==> src/rtl/truth_table_sweeper.sv <==
// Sweeps {a,b,c} through all 8 combinations, holds each for DWELL cycles and
// samples y at the end of each hold into a truth table checked against an expected word.
module truth_table_sweeper #(
  parameter int DWELL = 4  // legal 1..255; the dwell counter is 8 bits wide
) (
  input  logic       i_clk,
  input  logic       i_rst,
  input  logic       i_start,
  input  logic [7:0] i_expected,
  input  logic       i_y,
  output logic       o_a,
  output logic       o_b,
  output logic       o_c,
  output logic [7:0] o_tt,
  output logic       o_busy,
  output logic       o_done,
  output logic       o_match
);

  typedef enum logic [1:0] {S_IDLE, S_DRIVE, S_DONE} state_t;

  localparam logic [7:0] LAST = 8'(DWELL - 1);

  state_t     r_state, w_next;
  logic [2:0] r_idx;
  logic [7:0] r_cnt;
  logic [7:0] r_tt;
  logic [7:0] r_exp;
  logic       r_match;

  logic       w_accept, w_sample, w_last;
  logic [7:0] w_tt_next;

  always_ff @(posedge i_clk) begin
    if (i_rst) r_state <= S_IDLE;
    else       r_state <= w_next;
  end

  always_comb begin
    w_next   = r_state;
    w_accept = 1'b0;
    w_sample = 1'b0;
    w_last   = 1'b0;
    case (r_state)
      S_IDLE: begin
        if (i_start) begin
          w_next   = S_DRIVE;
          w_accept = 1'b1;
        end
      end
      S_DRIVE: begin
        if (r_cnt == LAST) begin
          w_sample = 1'b1;
          if (r_idx == 3'd7) begin
            w_last = 1'b1;
            w_next = S_DONE;
          end
        end
      end
      S_DONE:  w_next = S_IDLE;
      default: w_next = S_IDLE;
    endcase
  end

  // Final table including the bit sampled this edge, so match is ready with done.
  always_comb begin
    w_tt_next        = r_tt;
    w_tt_next[r_idx] = i_y;
  end

  always_ff @(posedge i_clk) begin
    if (i_rst) begin
      r_idx   <= 3'd0;
      r_cnt   <= 8'd0;
      r_tt    <= 8'd0;
      r_exp   <= 8'd0;
      r_match <= 1'b0;
    end else if (w_accept) begin
      r_idx   <= 3'd0;
      r_cnt   <= 8'd0;
      r_tt    <= 8'd0;
      r_exp   <= i_expected;
      r_match <= 1'b0;
    end else if (w_sample) begin
      r_tt <= w_tt_next;
      if (w_last) begin
        r_match <= (w_tt_next == r_exp);
      end else begin
        r_idx <= r_idx + 3'd1;
        r_cnt <= 8'd0;
      end
    end else if (r_state == S_DRIVE) begin
      r_cnt <= r_cnt + 8'd1;
    end
  end

  // idx is itself the registered stimulus; it parks at 7 after the sweep.
  assign o_a     = r_idx[2];
  assign o_b     = r_idx[1];
  assign o_c     = r_idx[0];
  assign o_tt    = r_tt;
  assign o_busy  = (r_state == S_DRIVE);
  assign o_done  = (r_state == S_DONE);
  assign o_match = r_match;

endmodule

==> config.mk <==
export PLATFORM = ihp-sg13g2
export DESIGN_NAME = truth_table_sweeper
export DESIGN_NICKNAME = d
export VERILOG_FILES = /design/src/rtl/truth_table_sweeper.sv
export SDC_FILE = /design/constraint.sdc
export NUM_CORES = 1
export LEC_CHECK = 0
export BUFFER_PORTS_ARGS = -buffer_cell sg13g2_buf_2
export CAP_MARGIN = 20
export CORE_ASPECT_RATIO = 0.7
export CORE_MARGIN = 22
export CORE_UTILIZATION = 40
export CTS_CLUSTER_SIZE = 6
export DETAILED_ROUTE_END_ITERATION = 10
export PLACE_DENSITY_LB_ADDON = 0.1
export SLEW_MARGIN = 20
export SYNTH_ARGS = -nofsm -noshare
export SYNTH_HDL_FRONTEND = slang
export SYNTH_SLANG_ARGS = --single-unit
==> constraint.sdc <==
create_clock -name i_clk -period 1.3 [get_ports i_clk]
set_input_delay 0.325 -clock i_clk [delete_from_list [all_inputs] [get_ports i_clk]]
set_output_delay 0.325 -clock i_clk [all_outputs]
set_load 0.02 [all_outputs]
==> metrics.md, run 1 <==
| Metric | Value |
|---|---|
| Core area | `7690 µm²` |
| Critical path buffers and inverters | `1` |
| Dpl hpwl | `4860 µm` |
| WP data required | `1.41 ns` |
| RePlAce Congestion | `0.490` |
| Finished Layout Cells | `289` |
| FF+latch count, synth | `30` |
| Site row count | `19` |
| Ys Warns | `1` |
| H-tree Lvls | `3` |
| Skew final | `0.00419 ns` |
| Share of layout cells above drive strength 1 | `0.187` |
| Worst setup SP type | `flop` |
| Post-route antenna net violation count | `0` |
| Filler cell count in the final layout | `472` |
| Outcome | `complete, no violations` |
| Ports | `26` |
| Most frequent cells in the layout | `buf_2 (30), tiehi (30), dfrbpq_1 (28)` |
| Initial drt markers | `31` |
| Highest-delay cell along the critical path | `or4_1` |
| GRT Total Usage | `0.0495` |
| Worst Slack Setup Final | `0.0347 ns` |
| Reg2reg end | `o_tt[3]` |
| Root buf cell | `buf_4` |
| First-pass GRT wire length | `9470 µm` |
| DRC | `0` |
| Fmax | `0.790 GHz` |
| Layout area overhead | `23.2%` |
| Mapped cell area | `3220 µm²` |
| Clock tree from TritonCTS | `done` |
| Pin slew with the least headroom to its limit | `0.187 ns` |
| Worst skew pair latency | `0.22 ns` |
| Maximum clock path buffer count | `2` |
| Final min period | `1.27 ns` |
| Max-fanout violation count | `0` |
| Critical Path Max Stage Delay | `0.24 ns` |
| Pleak | `246 nW` |
| Cells along the critical path | `or4_1 -> nor4_2 -> buf_2 -> nand3_1 -> nor2_2 -> mux2_1 -> and2_1` |
| Critical path's top delay family | `simple AND/OR/NAND/NOR gates` |
| # Taps | `0` |
| Max-Slew Margin vs Limit | `0.925` |
| CTS sink cnt | `30` |
| Final hold viol count | `0` |
| TritonRoute pass-1 iters | `4` |
| WL/cell | `21.2 µm` |
| Worst min path class | `primary input to flop` |
| Place WS | `0.0197 ns` |
| Largest net degree at the start of global routing | `9` |
| # nets final | `301` |
| Vias in the first global route | `1592` |
| Placed instance count | `272` |
| R2R Setup Slk | `0.03 ns` |
| Fin. max-slew vios | `0` |
| Antenna cells | `0` |
| R2R Path Start | `r_cnt[2]` |
| Hold Path Depth | `2` |
| Setup Viol. Count Final | `0` |
| Die Ht | `119 µm` |
| Synthesized area per cell | `16.1 µm²` |
| Starting Density | `0.418` |
| Critical Path AT | `1.38 ns` |
| Final worst-path cycle share | `0.973` |
| Die area | `18000 µm²` |
| Grt ovf | `0` |
| Sum of negative setup slack | `0 ns` |
| Port-buffer cells | `25` |
| Drt via density | `5.18` |
| Post-synth cell types | `32` |
| Routed WL | `6130 µm` |
| Worst r2r path cells | `7` |
| Hold_sp | `i_rst` |
| RSZ-0062 raised after global routing | `yes` |
| Crit-path max FO | `5` |
| Total CTS buffers | `9` |
| Sequential area share after synthesis | `0.457` |
| Worst-path clk slew | `0.04 ns` |
| Die W | `151 µm` |
| Critical path endpoint category | `flop` |
| Area of the multi-input gates | `1550 µm²` |
| Initial antenna violation count | `0` |
| Post-Syn Instances | `200` |
| Max cap viols | `0` |
| Power Dens Cells | `478 nW/µm²` |
| WHS Endpoint | `r_exp[3]` |
| Register area | `1470 µm²` |
| Crit path kind | `flop to flop` |
| Worst vdd ir | `2.90 mV` |
| Vias post-DR | `1498` |
cells in the mapped netlist:
| cell type | number | area share |
|---|---|---|
| nand2_1 | 14 | 0.032 |
| nand2b_2 | 1 | 0.0045 |
| nor4_2 | 1 | 0.0068 |
| buf_8 | 3 | 0.022 |
| inv_1 | 13 | 0.022 |
| and4_1 | 1 | 0.0045 |
| nand3_1 | 8 | 0.023 |
| xor2_1 | 4 | 0.018 |
| nand2b_1 | 2 | 0.0056 |
| buf_1 | 3 | 0.0068 |
| nor3_1 | 7 | 0.020 |
| nor2_2 | 2 | 0.0068 |
| a21oi_1 | 10 | 0.028 |
| nor2b_1 | 14 | 0.040 |
| buf_4 | 2 | 0.0090 |
| o21ai_1 | 15 | 0.042 |
| or3_1 | 1 | 0.0040 |
| and2_2 | 1 | 0.0034 |
| mux2_1 | 13 | 0.073 |
| and2_1 | 6 | 0.017 |
| tiehi | 1 | 0.0023 |
| nor2_1 | 18 | 0.041 |
| or3_2 | 1 | 0.0045 |
| or2_1 | 7 | 0.020 |
| xnor2_1 | 8 | 0.036 |
| nand2_2 | 2 | 0.0068 |
| nor3_2 | 1 | 0.0051 |
| or4_1 | 2 | 0.0090 |
| dfrbpq_1 | 30 | 0.46 |
| a22oi_1 | 3 | 0.010 |
| nand4_1 | 5 | 0.017 |
| nand3b_1 | 1 | 0.0040 |
kinds of logic (layout without fill, tap and decap cells):
family	count (synthesis)	in the layout	share of synthesized area
XOR/XNOR	12	12	0.0542
AND/OR/NAND/NOR	95	95	0.273
AO/OA/AOI/OAI	28	28	0.0807
flip-flops	30	30	0.457
multiplexers	13	13	0.0734
other	1	30	0.00226
buffers and inverters	21	81	0.0598
report_power, final:
part	switching, W	internal (W)	total (W)
logic	0.0000646	0.0000616	0.000126
registers	0.0000126	0.00127	0.00128
clock network	0.000226	0.000257	0.000483
sequential cells by signal (all words and copies together), names as in the netlist:
name     count
r_idx        3
o_match      1
r_cnt        8
o_tt         8
r_exp        8
r_state      2
how the worst max path moves through the flow:
stage | startpoint | to | slack [ns] | cells past startpoint
3_3_place_gp | r_cnt[7] | o_tt[2] | 0.02 | 6
5_1_grt | r_cnt[3] | o_tt[3] | -0.04 | 7
3_5_place_dp | r_cnt[7] | o_tt[2] | 0.02 | 6
2_1_floorplan | r_idx[0] | o_match | 0.06 | 6
6_report | r_cnt[2] | o_tt[3] | 0.03 | 7
4_1_cts | r_cnt[7] | o_tt[2] | 0.008 | 6
stage by stage:
step	hold slack (ns)	total power (W)	util	area (µm²)
floorplan	0.273	0.00137	-	3430
global placement	0.297	0.00142	0.490	3760
detailed placement	0.298	0.00142	0.490	3760
CTS	0.232	0.00191	0.508	3910
global route	0.232	0.00196	0.515	3960
finish	0.247	0.00189	0.515	3960
layer usage:
metal,wire [µm],vias up,GRT usage
Metal1,-,841,-
Metal2,2810,645,0.102
Metal3,3240,12,0.0957
Metal4,77,0,0
Metal5,0,-,0
final cells by class:
| cell class | instances | area share |
|---|---|---|
| clock inverter | 2 | 0.00275 |
| multi-input combinational | 148 | 0.391 |
| timing repair buffer | 57 | 0.128 |
| inverter | 13 | 0.0179 |
| tie | 30 | 0.0550 |
| clock buffer | 9 | 0.0330 |
| sequential | 30 | 0.372 |
what timing repair did:
action                                  in CTS  in global routing
endpoints found under the setup margin       0                  7
gates resized for setup                      0                  3
hold buffers                                 0                  0
setup buffers                                0                  6
Power figures use the tool's default switching activity.
==> run 2, diff against run 1 <==
Settings changed: CTS_BUF_LIST set to sg13g2_buf_8 sg13g2_buf_16.
==> run 2 against run 1 <==
Compared with the run above: flip-flop and latch count is the same; global-route usage is essentially flat; clock skew shrank 0.0027 ns; combinational power is essentially flat; critical endpoint unchanged; highest routed layer unchanged.
==> metrics.md, run 2 (same netlist as run 1, synthesis figures left out) <==
| Metric | Value |
|---|---|
| Outcome | `complete, no violations` |
| Critical path endpoint category | `flop` |
| Vias in the first global route | `1592` |
| Skew final | `0.00149 ns` |
| Worst min path class | `primary input to flop` |
| Worst r2r path cells | `7` |
| Fin. max-slew vios | `0` |
| # Taps | `0` |
| R2R Setup Slk | `0.04 ns` |
| H-tree Lvls | `3` |
| RSZ-0062 raised after global routing | `yes` |
| Die area | `18000 µm²` |
| Port-buffer cells | `25` |
| Filler cell count in the final layout | `465` |
| Crit-path max FO | `5` |
| Largest net degree at the start of global routing | `9` |
| Pleak | `243 nW` |
| Max cap viols | `0` |
| Initial antenna violation count | `0` |
| WHS Endpoint | `r_exp[3]` |
| Place WS | `0.0197 ns` |
| Core area | `7690 µm²` |
| Crit path kind | `flop to flop` |
| Max-fanout violation count | `0` |
| Final min period | `1.26 ns` |
| # nets final | `302` |
| Critical Path AT | `1.32 ns` |
| Site row count | `19` |
| Hold_sp | `i_rst` |
| Sum of negative setup slack | `0 ns` |
| Critical path buffers and inverters | `1` |
| Worst-path clk slew | `0.02 ns` |
| Cells along the critical path | `or4_1 -> nor4_2 -> buf_2 -> nand3_1 -> nor2_2 -> mux2_1 -> and2_1` |
| Die W | `151 µm` |
| Post-CTS Hold Buffers | `0` |
| Fmax | `0.793 GHz` |
| Ports | `26` |
| CTS sink cnt | `30` |
| Starting Density | `0.418` |
| Finished Layout Cells | `290` |
| Final worst-path cycle share | `0.970` |
| Hold Path Depth | `2` |
| Worst Slack Setup Final | `0.0394 ns` |
| Clock tree from TritonCTS | `done` |
| Most frequent cells in the layout | `buf_2 (30), tiehi (30), dfrbpq_1 (28)` |
| Worst vdd ir | `4.03 mV` |
| Reg2reg end | `o_tt[3]` |
| Vias post-DR | `1512` |
| Antenna cells | `0` |
| RePlAce Congestion | `0.490` |
| Hold WS | `0.301 ns` |
| First-pass GRT wire length | `9480 µm` |
| Worst setup SP type | `flop` |
| Grt ovf | `0` |
| Critical Path Max Stage Delay | `0.24 ns` |
| Share of layout cells above drive strength 1 | `0.186` |
| Setup Viol. Count Final | `0` |
| Post-layout util | `0.527` |
| Max-Slew Margin vs Limit | `0.925` |
| Initial drt markers | `50` |
| Dpl hpwl | `4860 µm` |
| DRC | `0` |
| Drt via density | `5.21` |
| Power Dens Cells | `542 nW/µm²` |
| Post-route antenna net violation count | `0` |
| Pin slew with the least headroom to its limit | `0.187 ns` |
| WL/cell | `21.3 µm` |
| Layout area overhead | `26.0%` |
| Final hold viol count | `0` |
| Worst skew pair latency | `0.17 ns` |
| Routed WL | `6180 µm` |
| R2R Path Start | `r_cnt[2]` |
| Die Ht | `119 µm` |
| TritonRoute pass-1 iters | `4` |
| Highest-delay cell along the critical path | `or4_1` |
| Placed instance count | `272` |
| GRT Total Usage | `0.0495` |
| WP data required | `1.36 ns` |
| Maximum clock path buffer count | `2` |
| Root buf cell | `buf_8` |
| Critical path's top delay family | `simple AND/OR/NAND/NOR gates` |
| Total CTS buffers | `9` |
-- run 2: metal layers --
layer / global-route usage / vias up / share of wire / wire [µm]
Metal1: - / 846 / - / -
Metal2: 0.103 / 648 / 0.46 / 2840
Metal4: 0 / 0 / 0.018 / 109
Metal3: 0.0949 / 18 / 0.52 / 3230
Metal5: 0 / - / 0 / 0
-- run 2: final cells by class --
cell class / instances / area [µm²] / area share
multi-input cells: 148 / 1550 / 0.383
flip-flops and latches: 30 / 1470 / 0.364
repair buffers: 58 / 515 / 0.127
tie cells: 30 / 218 / 0.0538
clock buffers: 9 / 212 / 0.0524
inverters: 13 / 70.8 / 0.0175
clock inverters: 2 / 10.9 / 0.00269
-- run 2: repair_timing --
action,in CTS,in global routing
setup endpoints to repair,0,7
setup buffers,0,7
gates resized for setup,0,3
-- run 2: worst max path at each step --
stage               cells past startpoint  slack (ns)      from  endpoint
finish                                  7        0.04  r_cnt[2]   o_tt[3]
floorplan                               6        0.06  r_idx[0]   o_match
global placement                        6        0.02  r_cnt[7]   o_tt[2]
global route                            7       -0.03  r_cnt[3]   o_tt[3]
detailed placement                      6        0.02  r_cnt[7]   o_tt[2]
CTS                                     6        0.01  r_cnt[7]   o_tt[2]
-- run 2: through the flow --
| step | power [W] | instance area, µm² |
|---|---|---|
| after CTS | 0.00222 | 3990 |
| after global routing | 0.00226 | 4050 |
| after global placement | 0.00142 | 3760 |
| after detailed placement | 0.00142 | 3760 |
| after floorplan | 0.00137 | 3430 |
| final | 0.00220 | 4050 |
-- run 2: power by group --
part / internal, W / switching [W]
combinational: 0.0000616 / 0.0000650
sequential: 0.00128 / 0.0000128
clock: 0.000511 / 0.000270
-- run 2: worst register-to-register path, stage delays in order (launching register included) --
cell      delay (ns)
dfrbpq_2        0.18
or4_1           0.24
nor4_2          0.15
buf_2           0.13
nand3_1         0.12
nor2_2          0.09
mux2_1          0.16
and2_1          0.07
==> run 3, diff against run 2 <==
Settings changed: CTS_CLUSTER_SIZE 6 to 4.
Clock period 1.3 ns to 1.25 ns, I/O delays scaled along.
==> run 3 against run 2 <==
Compared with the run above: worst setup slack got worse by 0.027 ns; critical endpoint is now o_match; critical path type unchanged; largest power group unchanged; register-to-register slack worse by 0.03 ns; flip-flop and latch count is the same; die area stayed put; via count shrank 0.46%; sequential share of layout area down 0.065 points; critical path depth shrank 1; cell area increased by 0.18%; cell count rose by 0.69%.
==> metrics.md, run 3 (same netlist as run 1, synthesis figures left out) <==
| Metric | Value |
|---|---|
| # Taps | `0` |
| Grt ovf | `0` |
| Antenna cells | `0` |
| Total CTS buffers | `9` |
| Vias post-DR | `1505` |
| Final min period | `1.24 ns` |
| Share of layout cells above drive strength 1 | `0.182` |
| Metal3 wire len | `3080 µm` |
| Worst skew pair latency | `0.17 ns` |
| Most frequent cells in the layout | `buf_2 (30), tiehi (30), dfrbpq_1 (28), buf_1 (28), nor2_1 (18)` |
| Dpl hpwl | `4790 µm` |
| Critical path endpoint category | `flop` |
| Die W | `151 µm` |
| GRT Total Usage | `0.0503` |
| Site row count | `19` |
| Fin. max-slew vios | `0` |
| H-tree Lvls | `3` |
| Max cap viols | `0` |
| Power Dens Cells | `560 nW/µm²` |
| Fmax | `0.808 GHz` |
| CTS sink cnt | `30` |
| WL/cell | `20.7 µm` |
| Final worst-path cycle share | `0.990` |
| Vias in the first global route | `1635` |
| Largest net degree at the start of global routing | `9` |
| Drt via density | `5.15` |
| Sum of negative setup slack | `0 ns` |
| Metal2 Routed Length | `2880 µm` |
| Max-fanout violation count | `0` |
| Worst-path clk slew | `0.03 ns` |
| Outcome | `complete, no violations` |
| Root buf cell | `buf_8` |
| Crit path kind | `flop to flop` |
| TritonRoute pass-1 iters | `4` |
| Maximum clock path buffer count | `2` |
| Die area | `18000 µm²` |
| Max-Slew Margin vs Limit | `0.929` |
| Setup Viol. Count Final | `0` |
| Routed wl Metal4 | `94 µm` |
| Area of the multi-input gates | `1550 µm²` |
| Pin slew with the least headroom to its limit | `0.178 ns` |
| Core area | `7690 µm²` |
| Worst vdd ir | `5.48 mV` |
| R2R Setup Slk | `0.01 ns` |
| WP data required | `1.29 ns` |
| Pleak | `240 nW` |
| DRC | `0` |
| Filler cell count in the final layout | `472` |
| Hold WS | `0.300 ns` |
| Finished Layout Cells | `292` |
| Routed WL | `6060 µm` |
| Initial drt markers | `42` |
| RSZ-0062 raised after global routing | `yes` |
| Ports | `26` |
| Placed instance count | `276` |
| Skew final | `0.00337 ns` |
| Register area | `1470 µm²` |
| # nets final | `304` |
| Post-route antenna net violation count | `0` |
| Clock tree from TritonCTS | `done` |
| Worst setup SP type | `flop` |
| Critical Path AT | `1.28 ns` |
| Final hold viol count | `0` |
| Tot Pwr | `0.00227 W` |
| Layout area overhead | `26.2%` |
| Initial antenna violation count | `0` |
| Starting Density | `0.418` |
| Port-buffer cells | `25` |
| Die Ht | `119 µm` |
| First-pass GRT wire length | `9620 µm` |
| Crit-path max FO | `2` |
| RePlAce Congestion | `0.488` |
| Worst min path class | `flop to flop` |
run 3: changes by cell type in the layout (fill, tap and decap cells not counted), sizes merged:
cell / previous run / this run
buf: 67 / 69
run 3: final cells by class:
cell class	instances	area share
Clock buffer	9	0.0523
Sequential cell	30	0.363
Multi-Input combinational cell	148	0.382
Timing Repair Buffer	60	0.129
Clock inverter	2	0.00268
Inverter	13	0.0174
Tie cell	30	0.0537
run 3: timing repair:
action                     CTS  global route
gates resized for setup      0             4
hold buffers                 0             0
setup endpoints to repair    3             9
pin swaps                    2             4
setup buffers                1             4
run 3: path summary, 6_finish.rpt:
check / from / to / cells past startpoint
worst min register to register: o_match / o_match / 2
worst max register to register: r_cnt[3] / o_match / 6
worst min-delay path: o_match / o_match / 2
worst max-delay path: r_cnt[3] / o_match / 6
run 3: stage by stage:
step | setup WS [ns] | instance area, µm² | utilization
finish | 0.0127 | 4060 | 0.528
global placement | 0.0329 | 3790 | 0.493
detailed placement | -0.0173 | 3790 | 0.493
floorplan | 0.0138 | 3430 | -
CTS | -0.00531 | 4020 | 0.523
global route | -0.0388 | 4060 | 0.528
run 3: critical path, cell delays in order, from the launching register on:
cell	delay (ns)
dfrbpq_1	0.17
or4_1	0.23
buf_1	0.09
or3_2	0.18
or3_1	0.16
or4_1	0.21
o21ai_1	0.08
run 3: report_power, final:
part           internal [W]  switching [W]
Sequential          0.00133      0.0000122
Combinational     0.0000593      0.0000656
Clock              0.000531       0.000277
Total               0.00192       0.000354
run 3: per-layer routing:
metal,part of all wire,vias up,track usage
Metal4,0.016,0,0
Metal2,0.48,644,0.110
Metal3,0.51,14,0.0923
Metal5,0,-,0
Metal1,-,847,-
